### src/rtl/saturation_correction_power_stage.sv
// Exponent-term feeder for SRSC saturation correction: Ac^0.3 (Q3.7) per A update via a load FSM,
// and Jc^0.7 (Q6.4) streamed per pixel through a 2-stage valid/ready pipeline.
module saturation_correction_power_stage (
    input  logic       clk,
    input  logic       rst_n,
    input  logic       a_load_i,
    input  logic [7:0] a_r_i,
    input  logic [7:0] a_g_i,
    input  logic [7:0] a_b_i,
    output logic       a_busy_o,
    input  logic       s_valid_i,
    output logic       s_ready_o,
    input  logic [7:0] j_r_i,
    input  logic [7:0] j_g_i,
    input  logic [7:0] j_b_i,
    output logic       m_valid_o,
    input  logic       m_ready_i,
    output logic [9:0] ac_r_o,
    output logic [9:0] ac_g_o,
    output logic [9:0] ac_b_o,
    output logic [9:0] jc_r_o,
    output logic [9:0] jc_g_o,
    output logic [9:0] jc_b_o
);

    function automatic logic [127:0] pow10(input logic [127:0] x);
        logic [127:0] p;
        p = 128'd1;
        for (int i = 0; i < 10; i++) p = p * x;
        return p;
    endfunction

    // Largest y in 0..1023 with (2y-1)^10 <= t, i.e. round(t^(1/10) / 2), saturating at 1023.
    function automatic logic [9:0] round_root10(input logic [127:0] t);
        int lo, hi, mid;
        lo = 0;
        hi = 1023;
        while (lo < hi) begin
            mid = (lo + hi + 1) / 2;
            if (pow10(128'(2 * mid - 1)) <= t) lo = mid;
            else hi = mid - 1;
        end
        return 10'(lo);
    endfunction

    // A table: (2x)^10 = k^3 * 2^80 for x = k^0.3*128; J table: (2x)^10 = k^7 * 2^50 for x = k^0.7*16.
    function automatic logic [2559:0] gen_rom(input logic is_j);
        logic [2559:0] rom;
        logic [127:0]  k, t;
        rom = '0;
        for (int i = 0; i < 256; i++) begin
            k = 128'(i);
            t = is_j ? ((k * k * k * k * k * k * k) << 50) : ((k * k * k) << 80);
            rom[i*10 +: 10] = round_root10(t);
        end
        return rom;
    endfunction

    localparam logic [2559:0] A_ROM = gen_rom(1'b0);
    localparam logic [2559:0] J_ROM = gen_rom(1'b1);

    logic [9:0] a_rom [256];
    logic [9:0] j_rom [256];
    for (genvar k = 0; k < 256; k++) begin : g_rom
        assign a_rom[k] = A_ROM[k*10 +: 10];
        assign j_rom[k] = J_ROM[k*10 +: 10];
    end

    typedef enum logic [1:0] {IDLE, DRAIN, LOAD, RUN} state_t;

    state_t     state_q, state_d;
    logic [1:0] cnt_q, cnt_d;
    logic       a_pend_q, a_pend_d;
    logic [7:0] ahold_r_q, ahold_g_q, ahold_b_q;
    logic [7:0] alat_r_q, alat_g_q, alat_b_q;
    logic [9:0] apow_r_q, apow_g_q, apow_b_q;
    logic [9:0] a_rom_q;
    logic [7:0] a_addr;
    logic       v1_q, v2_q;
    logic [9:0] jrd_r_q, jrd_g_q, jrd_b_q;
    logic [9:0] ac_r_q, ac_g_q, ac_b_q;
    logic [9:0] jc_r_q, jc_g_q, jc_b_q;
    logic       en, accept, enter_load;

    always_comb begin
        state_d = state_q;
        case (state_q)
            IDLE:    if (a_pend_q) state_d = LOAD;
            RUN:     if (a_pend_q) state_d = DRAIN;
            DRAIN:   if (!v1_q && !v2_q) state_d = LOAD;
            LOAD:    if (cnt_q == 2'd3) state_d = a_pend_q ? DRAIN : RUN;
            default: state_d = IDLE;
        endcase
    end

    assign enter_load = (state_d == LOAD) && (state_q != LOAD);
    assign cnt_d      = (state_q == LOAD) ? cnt_q + 2'd1 : 2'd0;
    // A pulse coinciding with LOAD entry keeps the request pending so the newer A is loaded next.
    assign a_pend_d   = a_load_i | (a_pend_q & ~enter_load);

    assign en        = !v2_q || m_ready_i;
    assign s_ready_o = (state_q == RUN) && !a_pend_q && en;
    assign accept    = s_valid_i && s_ready_o;
    assign a_busy_o  = a_pend_q || (state_q == DRAIN) || (state_q == LOAD);

    always_comb begin
        a_addr = alat_b_q;
        case (cnt_q)
            2'd0:    a_addr = alat_r_q;
            2'd1:    a_addr = alat_g_q;
            default: a_addr = alat_b_q;
        endcase
    end

    always_ff @(posedge clk or negedge rst_n) begin
        if (!rst_n) begin
            state_q   <= IDLE;
            cnt_q     <= 2'd0;
            a_pend_q  <= 1'b0;
            ahold_r_q <= '0;
            ahold_g_q <= '0;
            ahold_b_q <= '0;
            alat_r_q  <= '0;
            alat_g_q  <= '0;
            alat_b_q  <= '0;
            apow_r_q  <= '0;
            apow_g_q  <= '0;
            apow_b_q  <= '0;
            v1_q      <= 1'b0;
            v2_q      <= 1'b0;
            ac_r_q    <= '0;
            ac_g_q    <= '0;
            ac_b_q    <= '0;
            jc_r_q    <= '0;
            jc_g_q    <= '0;
            jc_b_q    <= '0;
        end else begin
            state_q  <= state_d;
            cnt_q    <= cnt_d;
            a_pend_q <= a_pend_d;
            if (a_load_i) begin
                ahold_r_q <= a_r_i;
                ahold_g_q <= a_g_i;
                ahold_b_q <= a_b_i;
            end
            if (enter_load) begin
                alat_r_q <= ahold_r_q;
                alat_g_q <= ahold_g_q;
                alat_b_q <= ahold_b_q;
            end
            // ROM data for the address issued in LOAD cycle n lands in cycle n+1.
            if (state_q == LOAD) begin
                case (cnt_q)
                    2'd1:    apow_r_q <= a_rom_q;
                    2'd2:    apow_g_q <= a_rom_q;
                    2'd3:    apow_b_q <= a_rom_q;
                    default: ;
                endcase
            end
            if (en) begin
                v1_q   <= accept;
                v2_q   <= v1_q;
                ac_r_q <= apow_r_q;
                ac_g_q <= apow_g_q;
                ac_b_q <= apow_b_q;
                jc_r_q <= jrd_r_q;
                jc_g_q <= jrd_g_q;
                jc_b_q <= jrd_b_q;
            end
        end
    end

    always_ff @(posedge clk) begin
        a_rom_q <= a_rom[a_addr];
        if (accept) begin
            jrd_r_q <= j_rom[j_r_i];
            jrd_g_q <= j_rom[j_g_i];
            jrd_b_q <= j_rom[j_b_i];
        end
    end

    assign m_valid_o = v2_q;
    assign ac_r_o    = ac_r_q;
    assign ac_g_o    = ac_g_q;
    assign ac_b_o    = ac_b_q;
    assign jc_r_o    = jc_r_q;
    assign jc_g_o    = jc_g_q;
    assign jc_b_o    = jc_b_q;

endmodule

### config.mk
export PLATFORM = asap7
export DESIGN_NAME = saturation_correction_power_stage
export DESIGN_NICKNAME = d
export VERILOG_FILES = /design/src/rtl/saturation_correction_power_stage.sv
export SDC_FILE = /design/constraint.sdc
export NUM_CORES = 1
export LEC_CHECK = 0
export BUFFER_PORTS_ARGS = -buffer_cell BUFx2_ASAP7_75t_R
export CAP_MARGIN = 20
export CELL_PAD_IN_SITES_DETAIL_PLACEMENT = 0
export CELL_PAD_IN_SITES_GLOBAL_PLACEMENT = 1
export CORE_MARGIN = 0.75
export CORE_UTILIZATION = 40
export CORNER = TC
export DETAILED_ROUTE_END_ITERATION = 8
export GPL_ROUTABILITY_DRIVEN = 0
export PLACE_DENSITY_LB_ADDON = 0.2
export SYNTH_ARGS = -nofsm -noshare
export SYNTH_HDL_FRONTEND = slang
export SYNTH_SLANG_ARGS = --single-unit
### constraint.sdc
# times in ps, capacitances in fF
create_clock -name clk -period 410 [get_ports clk]
set_input_delay 41 -clock clk [delete_from_list [all_inputs] [get_ports clk]]
set_output_delay 41 -clock clk [all_outputs]
set_load 2 [all_outputs]
# Word level (Yosys, flattened, before mapping)
# Memory sizes are Yosys's and may differ from the RTL's. A register that Yosys moved wholly into a read port is not among the register bits.
# Index checks and enable logic that the tools add are counted.
dict set report totals {
  output_inout_bits 63
  elab_cells 64
  latchBits 0
  rom_bits 10240
  register_bits 145
  memories 4
  ram_bits 0
}
# memory words word_bits read_ports rd_ports_with_merged_regs write_ports line_no
set mem_list {}
lappend mem_list {{(name not given)} 256 10 1 1 0 176} ;# jrd_r_q <= j_rom[j_r_i];
lappend mem_list {{(name not given)} 256 10 1 1 0 174} ;# a_rom_q <= a_rom[a_addr];
lappend mem_list {{(name not given)} 256 10 1 1 0 178} ;# jrd_b_q <= j_rom[j_b_i];
lappend mem_list {{(name not given)} 256 10 1 1 0 177} ;# jrd_g_q <= j_rom[j_g_i];
dict set report op_classes {
  n_shift 0
  div 0
  magnitude_cmp 0
  n_reduce_logical 16
  mux 8
  n_mul 0
  n_eq_ne 8
  bitwise_logic 7
  add_sub_neg 1
}
# op n
set op_table {}
lappend op_table {{8-bit NOT with 9-bit output} 4}
lappend op_table {{8-bit case mux with 2 select lines} 1}
lappend op_table {{2-bit 2-to-1 mux} 6}
lappend op_table {{2-bit equality test (second input constant)} 5}
lappend op_table {{2-bit case mux with 4 select lines} 1}
lappend op_table {{2-bit AND reduction} 3}
lappend op_table {{1-bit logical AND} 5}
lappend op_table {{2-bit by 1-bit equality test with 1-bit output (second input constant)} 2}
lappend op_table {{2-bit zero test} 2}
lappend op_table {{1-bit zero test} 3}
lappend op_table {{1-bit logical OR} 3}
lappend op_table {{2-bit by 1-bit adder with 2-bit output (second input constant)} 1}
lappend op_table {{2-bit inequality test (second input constant)} 1}
lappend op_table {{1-bit AND} 1}
lappend op_table {{1-bit NOT} 1}
lappend op_table {{1-bit bitwise OR} 1}

# Longest topological paths before layout
# Gate-level depths: netlist of the first run.
dict set report logic_depth {
  word_depth 9
  depth_mapped 11
}

# Worst setup path after synthesis of the first run
# Ideal clock, no wire load.
dict set report synth_path {
  path_type {reg2reg}
  from {reg cnt_q[0]}
  to {reg a_rom_q[3]}
  setup_ps 21.2
  stages_incl_launch_ff 11
  period_less_slack_ps 370.1
  setup_slack_ps 39.9
  t_required_ps 388.8
  arrival_ps 348.8
  path_cell_list {DFFASRHQNx1 -> BUFx6f -> AND2x2 -> AO211x2 -> NAND2x1 -> BUFx2 -> NAND2x1 -> OA211x2 -> AO21x1 -> OA33x2 -> AOI21x1}
}
dict set report synth_between {
  elab_chain_len 3
}
# item line_no
set synth_rtl {}
lappend synth_rtl {{start, declared} 72} ;# logic [1:0] cnt_q, cnt_d;
lappend synth_rtl {{start signal, assigned} 139} ;# cnt_q <= cnt_d;
lappend synth_rtl {{2-bit by 1-bit equality test with 1-bit output / 2-bit zero test (equally long branches)} 108} ;# case (cnt_q)
lappend synth_rtl {{8-bit case mux with 2 select lines *} 108}
lappend synth_rtl {{8-bit NOT with 9-bit output (not written as such) *} 174}
lappend synth_rtl {{end, declared} 77} ;# logic [9:0] a_rom_q;
# Every way passes the cells marked *; elsewhere a longest branch is shown, timed or not.
# A chain may end at the register's enable or synchronous reset.

# Final worst setup path of the first run
dict set report layout_path {
  from {reg cnt_q[0]}
  to {reg a_rom_q[0]}
}
# Same word-level chain as after synthesis.

==> results.tsv, run 1 <==
metric	value	unit
ys.flop_type	DFFASRHQNx1	
arrival	470	ps
cp-end-kind	flip-flop	
clock_latency	93	ps
core_area	677	um2
cts_buffer_depth	2	
drive_above_1_share	36.9	%
drt_iter0_drc	834	
fin_crit	403	ps
synth.distinct_cells	49	
initial_core_util	40.5	%
fin_tns_setup	0	ps
maxCapViolCount	0	
grt_pass1_wl	11.6	mm
drc	0	
synth_top_area_share	20.1	%
fin_util	44.9	%
crit_fanout	35	
netlist_area	274	um2
required	477	ps
vdd_drop_max	8.64	mV
critPathKind	reg -> reg	
syn_inst	2327	
slew_headroom	11.8	%
slew_violations	0	
yosysWarnings	1	
num_rows	96	
die-area	766	um2
grt.total_usage	11.8	%
hold_path_class	in -> reg	
cts-root-buf	BUFx8	
place_ws	3.93	ps
cts_tree	built	
dieWidth	27.7	um
numCtsBuffers	17	
stdcell_area	304	um2
dp_cells	2682	
dp_hpwl	5.37	mm
clock-sinks	185	
power.density	15100	nW/um2
dr.pass1.iters	4	
start_kind	flip-flop	
outcome	finished, final reports clean	
slowest_delay	78	ps
syn_avg_cell_area	0.118	um2
area_growth	11.0	%
yosysTopAreaCell	DFFASRHQNx1	
report.final.hold_viol_count	0	
synth.most_common_cell	AO21x1	
finalSetupViolCount	0	
min_period_over_period	98.4	%
rsz0062_at_grt	true	
vias	23800	
postRouteAntennaNets	0	
crit_chain	BUFx3, AND2x2, AO211x2, AND2x6, BUFx4f, AND2x2, OA21x2, AO221x1, AOI21x1, AO221x1	
tightest_slew	282	ps
critPathSlowestCell	DFFASRHQNx1	
clkTransAtPathRegs	17	ps
grt_pass1_vias	20600	
finClkSkew	19.7	ps
synth_seq_cells	185	
async_reset_ff_share	78.4	%
ioPinCount	116	
grt.overflow.total	0	
dpl_cell_area	289	um2
diodes	0	
ys_top_cells_by_area	DFFASRHQNx1 (20%), AO21x1 (10%), OA21x2 (8.2%)	
portBuffers	115	
viasPerCell	8.54	
power.leakage	0.226	uW
die_h	27.7	um
wl_per_cell	2.75	um
final_net_count	2594	
grt_max_degree	109	
synth_common_cells	AO21x1 (315), BUFx2 (238), OA21x2 (220)	
instances_no_fill	2794	
ys_seq_area_share	24.3	%
htreeDepth	4	
worst_slack	6.73	ps
wl	7.69	mm
fmax	2.48	GHz
-- stage by stage --
stage | power, uW | hold WS (ps)
3_3_place_gp | 3940 | 53.9
4_1_cts | 4560 | 2.15
3_5_place_dp | 3950 | 54.2
6_report | 4590 | 4.05
5_1_grt | 4740 | 1.02
2_1_floorplan | 3530 | 19.8
-- placed cells by master, fill, tap and decap left out, types with 11 or more instances in the layout --
cell	synthesis	final
OA22x2	13	13
OAI21x1	51	51
AND3x1	85	85
OR2x2	46	46
OR4x1	19	19
AOI21x1	92	92
BUFx3	13	75
TIEHIx1	1	145
BUFx16f	0	16
AND2x2	147	145
DFFHQNx1	40	40
OA211x2	109	109
BUFx2	238	189
OA21x2	220	220
INVx1	114	114
AO21x1	315	315
AOI211x1	22	22
BUFx6f	5	35
OAI22x1	11	11
AND4x1	26	26
AO221x1	68	68
DFFASRHQNx1	145	145
AOI22x1	17	17
OR3x1	93	93
NAND2x1	192	192
XNOR2x2	21	21
AO22x1	22	22
NOR2x1	105	105
AO32x1	35	35
-- registers in the layout, indices dropped and copies added, names as in the netlist, 2 cells and up --
register	cells
ac_g_o	10
alat_b_q	8
apow_r_q	10
ac_r_o	10
jrd_b_q	10
ahold_b_q	8
jc_g_o	10
cnt_q	2
a_rom_q	10
jrd_g_q	10
jrd_r_q	10
state_q	2
ac_b_o	10
alat_r_q	8
ahold_r_q	8
apow_b_q	10
ahold_g_q	8
apow_g_q	10
alat_g_q	8
jc_b_o	10
jc_r_o	10
-- logic make-up after synthesis --
group / share of synthesized area [%]
xor+xnor: 1.64
buf+inv: 8.88
simple gates: 23.4
flops: 24.3
fa+ha+maj: 0.314
other cells: 0.0160
compound gates: 41.4
-- metal layers --
layer  wire, um  GRT usage (%)  vias to the layer above
M7            2              0                        -
M6            0              0                        4
M5          147           2.08                        4
M4          818           3.05                      143
M3         3690           22.8                     1679
M2         3030           29.5                    13300
M1            -              -                     8685
-- worst paths after layout --
| kind | start | end | slack (ps) | cells after the start |
|---|---|---|---|---|
| worst min register to register | jrd_b_q[4] | jrd_b_q[4] | 54 | 1 |
| worst min-delay path | s_valid_i | v1_q | 4 | 4 |
| worst max register to register | cnt_q[0] | a_rom_q[0] | 7 | 10 |
| worst max-delay path | cnt_q[0] | a_rom_q[0] | 7 | 10 |
| min in group asynchronous | rst_n | jc_g_o[4] | 8 | 4 |
| max in group asynchronous | rst_n | jc_r_o[1] | 324 | 4 |
-- where the power goes --
group,internal [uW],switching [uW]
clock,313,282
combinational,1380,1540
sequential,903,163
-- area by class of cell --
class	instances	area [um2]
fillers	3561	373
flip-flops and latches	185	66.6
repair buffers	306	26.6
inverters	116	5.12
tie cells	145	6.34
well taps	241	7.03
clock buffers	17	5.31
clock inverters	15	4.08
multi-input cells	1769	183
-- critical path: cells and delay by family (launching register included) --
kind,cells,cell delay (ps)
buffers and inverters,2,66
AND/OR/NAND/NOR,3,91
AO/OA/AOI/OAI,5,132
flip-flops,1,78
-- repair_timing --
| item | CTS | global route |
|---|---|---|
| gates resized for setup | 1 | 4 |
| hold buffers | 50 | 25 |
| setup buffers | 2 | 3 |
| pin swaps | 0 | 1 |
| endpoints found under the hold margin | 51 | 36 |
| endpoints found under the setup margin | 2 | 4 |
Power figures use the tool's default switching activity.
==> run 2: changes to the inputs <==
--- a/config.mk
+++ b/config.mk
@@ -5,6 +5,7 @@
 export SDC_FILE = /design/constraint.sdc
 export NUM_CORES = 1
 export LEC_CHECK = 0
+export ABC_AREA = 1
 export BUFFER_PORTS_ARGS = -buffer_cell BUFx2_ASAP7_75t_R
 export CAP_MARGIN = 20
 export CELL_PAD_IN_SITES_DETAIL_PLACEMENT = 0
@@ -18,3 +19,4 @@
 export SYNTH_ARGS = -nofsm -noshare
 export SYNTH_HDL_FRONTEND = slang
 export SYNTH_SLANG_ARGS = --single-unit
+export TNS_END_PERCENT = 100
==> results.tsv, run 2 <==
metric	value	unit	change
vias	20500		-14%
cts_tree	built		
syn_inst	2209		-5.1%
core_area	620	um2	-8.5%
dr.pass1.iters	5		+1
maxCapViolCount	0		unchanged
route.m3.wl	3.22	mm	-13%
postRouteAntennaNets	0		unchanged
viasPerCell	7.55		-12%
endpoint	a_rom_q[2]		
cts-root-buf	BUFx8		
slew_headroom	32.7	%	+21 points
drt_iter0_drc	470		-44%
synth_common_cells	NOR2x1 (330), AO21x1 (322), NAND2x1 (243)		
portBuffers	115		unchanged
initial_core_util	40.4	%	-0.10 points
reg2reg_slack	9	ps	+2 ps
finClkSkew	18.3	ps	-1.45 ps
fmax	2.49	GHz	+0.51%
reg2reg_depth	12		+2
final_common_cell	NOR2x1		
num_rows	92		-4.2%
wl_m2	2.68	mm	-12%
netlist_area	250	um2	-8.8%
grt_pass1_wl	10.2	mm	-13%
clock_latency	91	ps	-2 ps
slew_violations	0		unchanged
place_ws	2.07	ps	-1.86 ps
diodes	0		unchanged
finalSetupViolCount	0		unchanged
worst_slack	8.76	ps	+2.03 ps
dieWidth	26.5	um	-4.2%
required	476	ps	about the same
drc	0		unchanged
synth_top_area_share	22.0	%	+1.9 points
cp-end-kind	flip-flop		
numCtsBuffers	17		unchanged
grt_max_degree	121		+11%
wl	6.60	mm	-14%
multi_input_area	161	um2	-12%
stdcell_area	284	um2	-6.8%
fin_crit	401	ps	-2.03 ps
startpoint	cnt_q[1]		
hold_path_class	in -> reg		
seqCellArea	66.6	um2	unchanged
min_period_over_period	97.9	%	-0.50 points
grt.total_usage	11.3	%	-0.45 points
outcome	finished, final reports clean		
grt_pass1_vias	18600		-9.8%
drive_above_1_share	24.4	%	-12 points
synth.distinct_cells	43		-12%
async_reset_ff_share	78.4	%	unchanged
start_kind	flip-flop		
grt.overflow.total	0		unchanged
synth_seq_cells	185		unchanged
dp_hpwl	4.93	mm	-8.1%
ys_seq_area_share	26.6	%	+2.3 points
crit_fanout	15		-57%
power.leakage	0.200	uW	-11%
yosysWarnings	1		unchanged
area_growth	13.5	%	
fillers	3346		-6.0%
cts_buffer_depth	2		unchanged
final_net_count	2580		-0.54%
clock-sinks	185		unchanged
rsz0062_at_grt	true		
vdd_drop_max	7.56	mV	-13%
dr_wl_m4	528	um	-35%
htreeDepth	4		unchanged
tightest_slew	215	ps	-66.8 ps
syn_avg_cell_area	0.113	um2	-3.9%
die-area	703	um2	-8.3%
timing.rr.end	a_rom_q[2]		
power.density	17100	nW/um2	+14%
ys.flop_type	DFFASRHQNx1		
critPathKind	reg -> reg		
r2r-start	cnt_q[1]		
ioPinCount	116		unchanged
arrival	468	ps	-3 ps
wl_per_cell	2.42	um	-12%
yosysTopAreaCell	DFFASRHQNx1		
synth.most_common_cell	NOR2x1		
dpl_cell_area	267	um2	-7.5%
fin_tns_setup	0	ps	unchanged
report.final.hold_viol_count	0		unchanged
ys_top_cells_by_area	DFFASRHQNx1 (22%), NOR2x1 (12%), AO21x1 (11%)		
clkTransAtPathRegs	16	ps	about the same
final_cell_mix	NOR2x1 (330), AO21x1 (322), NAND2x1 (241)		
die_h	26.5	um	-4.2%
-- run 2: what timing repair did --
item | 4_1_cts | 5_1_grt
hold buffers | 77 | 0
gates resized for setup | 4 | 0
setup endpoints to repair | 5 | 4
endpoints found under the hold margin | 50 | 0
setup buffers | 6 | 8
pin swaps | 3 | 3
-- run 2: area by class of cell --
cell class                      instances  share of cell area [%]
Tap cell                              184                    1.89
Clock buffer                           17                    1.87
Tie cell                              145                    2.23
Clock inverter                         15                    1.29
Inverter                              244                    3.85
Multi-Input combinational cell       1639                    56.8
Sequential cell                       185                    23.5
Timing Repair Buffer                  294                    8.61
-- run 2: worst min path at each step --
| stage | startpoint | end | slack (ps) | depth (start not counted) |
|---|---|---|---|---|
| floorplan | rst_n | a_pend_q | 20 | 0 |
| global placement | jrd_b_q[6] | jrd_b_q[6] | 55 | 1 |
| detailed placement | jrd_g_q[7] | jrd_g_q[7] | 55 | 1 |
| CTS | s_valid_i | jrd_b_q[2] | 5 | 3 |
| global route | s_valid_i | jrd_b_q[4] | 4 | 3 |
| finish | s_valid_i | jrd_g_q[4] | 10 | 3 |
-- run 2: where the power goes --
group          internal [uW]  leakage [uW]  switching, uW
Sequential               892        0.0348            132
Clock                    311        0.0114            281
Combinational           1290         0.154           1960
-- run 2: through the flow --
| step | cells | util, % | hold WS [ps] | total power [uW] |
|---|---|---|---|---|
| floorplan | 2353 | - | 19.8 | 3750 |
| global placement | 2599 | 43.1 | 54.5 | 4200 |
| detailed placement | 2599 | 43.1 | 55.0 | 4190 |
| CTS | 2714 | 45.6 | 4.85 | 4830 |
| global route | 2723 | 45.8 | 3.80 | 5050 |
| finish | 2723 | 45.8 | 9.77 | 4860 |
-- run 2: kinds of logic after synthesis --
family,Yosys count,synth area share (%)
AO/OA/AOI/OAI,806,34.0
XOR/XNOR,6,0.385
adder cells (fa/ha/maj),1,0.0816
buffers and inverters,384,8.98
flip-flops,185,26.6
other,1,0.0175
AND/OR/NAND/NOR,826,29.9
-- run 2: layer usage --
layer  part of all wire (%)  vias up  track usage, %
M6                        0        0               0
M2                       41    11400            27.4
M1                        -     7789               -
M4                      8.0      155            2.49
M7                        0        -               0
M5                      2.5        0            2.24
M3                       49     1189            22.9
-- run 2: worst max-delay path, stage by stage, from the launching register on --
cell         delay, ps
DFFASRHQNx1         79
BUFx3               39
NOR2x1              19
AOI21x1             17
NAND2x2             43
NOR2x1              60
NOR2x2              29
OAI21x1             14
NAND2x1             16
NOR2x1              14
NOR2x1              14
OAI21x1             14
NAND2x2             16
==> run 3: changes to the inputs <==
--- a/config.mk
+++ b/config.mk
@@ -11,11 +11,11 @@
 export CELL_PAD_IN_SITES_DETAIL_PLACEMENT = 0
 export CELL_PAD_IN_SITES_GLOBAL_PLACEMENT = 1
 export CORE_MARGIN = 0.75
-export CORE_UTILIZATION = 40
+export CORE_UTILIZATION = 35
 export CORNER = TC
 export DETAILED_ROUTE_END_ITERATION = 8
 export GPL_ROUTABILITY_DRIVEN = 0
-export PLACE_DENSITY_LB_ADDON = 0.2
+export PLACE_DENSITY_LB_ADDON = 0.25
 export SYNTH_ARGS = -nofsm -noshare
 export SYNTH_HDL_FRONTEND = slang
 export SYNTH_SLANG_ARGS = --single-unit
==> results.tsv, run 3 (same netlist as run 2, synthesis figures left out) <==
metric	value	unit	change
outcome	finished, final reports clean		
crit_fanout	12		-3
numCtsBuffers	17		unchanged
cts_buffer_depth	2		unchanged
finClkSkew	20.7	ps	+2.39 ps
finalSetupViolCount	0		unchanged
viasPerCell	7.35		-2.6%
die-area	797	um2	+13%
grt_max_degree	121		unchanged
min_period_over_period	98.4	%	+0.55 points
tightest_slew	281	ps	+65.4 ps
portBuffers	115		unchanged
hold_path_class	in -> async		
die_h	28.2	um	+6.5%
dpl_cell_area	269	um2	+0.56%
clkTransAtPathRegs	19	ps	+3 ps
maxCapViolCount	0		unchanged
diodes	0		unchanged
cp-end-kind	flip-flop		
fin_crit	404	ps	+2.26 ps
drt_iter0_drc	465		-1.1%
clock_latency	94	ps	+3 ps
drive_above_1_share	24.7	%	+0.25 points
fillers	3654		+9.2%
slew_headroom	12.3	%	-20 points
postRouteAntennaNets	0		unchanged
core_area	706	um2	+14%
dp_cells	2658		+2.3%
dieWidth	28.2	um	+6.5%
clock-sinks	185		unchanged
ioPinCount	116		unchanged
power.leakage	0.199	uW	-0.63%
grt.total_usage	10.2	%	-1.1 points
wl_per_cell	2.44	um	+0.76%
grt_pass1_vias	18500		-0.59%
fmax	2.48	GHz	-0.56%
grt.overflow.total	0		unchanged
seqCellArea	66.6	um2	unchanged
power	4890	uW	+0.65%
rsz0062_at_grt	false		
grt_pass1_wl	10.3	mm	+1.3%
initial_core_util	35.4	%	-4.9 points
num_rows	98		+6.5%
critPathKind	reg -> reg		
cts_tree	built		
fin_tns_setup	0	ps	unchanged
drc	0		unchanged
area_growth	14.6	%	
vias	20500		-0.25%
cts-root-buf	BUFx8		
power.density	17100	nW/um2	-0.33%
report.final.hold_viol_count	0		unchanged
dp_hpwl	5.04	mm	+2.1%
stdcell_area	287	um2	+0.98%
arrival	467	ps	about the same
start_kind	flip-flop		
required	473	ps	-3 ps
wl	6.81	mm	+3.2%
slew_violations	0		unchanged
htreeDepth	4		unchanged
final_common_cell	NOR2x1		
dr.pass1.iters	6		+1
final_net_count	2583		+0.12%
vdd_drop_max	7.85	mV	+3.8%
instances_no_fill	2788		+2.4%
final_cell_mix	NOR2x1 (328), AO21x1 (322), NAND2x1 (239)		
multi_input_area	162	um2	+0.33%
## run 3: cell count changes in the layout (fill, tap and decap cells not counted), sizes merged
| cell | previous run | this run |
|---|---|---|
| BUF | 311 | 312 |
| CKINVDC | 8 | 12 |
| INV | 251 | 247 |
| NAND2 | 257 | 259 |
## run 3: final timing paths
| kind | cells after the start | start | slack [ps] | endpoint |
|---|---|---|---|---|
| max in group asynchronous | 4 | rst_n | 279 | jc_g_o[8] |
| max reg2reg | 12 | cnt_q[1] | 6 | a_rom_q[4] |
| min in group clk | 5 | m_ready_i | 7 | m_valid_o |
| min | 3 | rst_n | 5 | apow_g_q[8] |
| max | 12 | cnt_q[1] | 6 | a_rom_q[4] |
| min reg2reg | 1 | jrd_g_q[7] | 54 | jrd_g_q[7] |
## run 3: worst max-delay path, stage by stage (launching register included)
cell	delay (ps)
DFFASRHQNx1	78
INVx4	21
NOR2x2	34
NAND2x2	27
NAND2x2	31
BUFx3	35
AO21x1	30
AND2x2	29
NOR2x1	16
AND2x2	24
NOR2x1	10
AND2x2	21
AOI21x1	11
## run 3: cell type report
cell class	instances	area share, %
multi-input cells	1641	56.4
flip-flops and latches	185	23.2
repair buffers	295	8.40
inverters	244	3.82
well taps	246	2.50
tie cells	145	2.21
clock buffers	17	1.85
clock inverters	15	1.57
## run 3: through the flow
step	utilization, %	hold WS [ps]	setup WS (ps)
2_1_floorplan	-	19.8	52.5
3_3_place_gp	38.1	54.5	1.74
3_5_place_dp	38.1	54.5	-2.84
4_1_cts	40.1	0.0231	9.61
5_1_grt	40.6	6.41	0.173
6_report	40.6	4.95	6.49
## run 3: metal layers
layer  wire [um]  global-route usage, %
M4           589                   2.41
M7             0                      0
M5           159                   1.95
M3          3360                   20.6
M6             0                      0
M2          2700                   24.6
## run 3: report_power, final
| part | leakage [uW] | switching, uW | internal, uW | total, uW |
|---|---|---|---|---|
| clock | 0.0115 | 290 | 314 | 603 |
| sequential | 0.0348 | 129 | 891 | 1020 |
| combinational | 0.152 | 1980 | 1290 | 3270 |
| total | 0.199 | 2400 | 2500 | 4890 |
## run 3: repair_timing
action,4_1_cts,5_1_grt
pin swaps,0,7
hold buffers,58,20
resized for setup,1,8
setup buffers,1,17
cloned,0,2
hold endpoints to repair,77,20
setup endpoints to repair,7,6
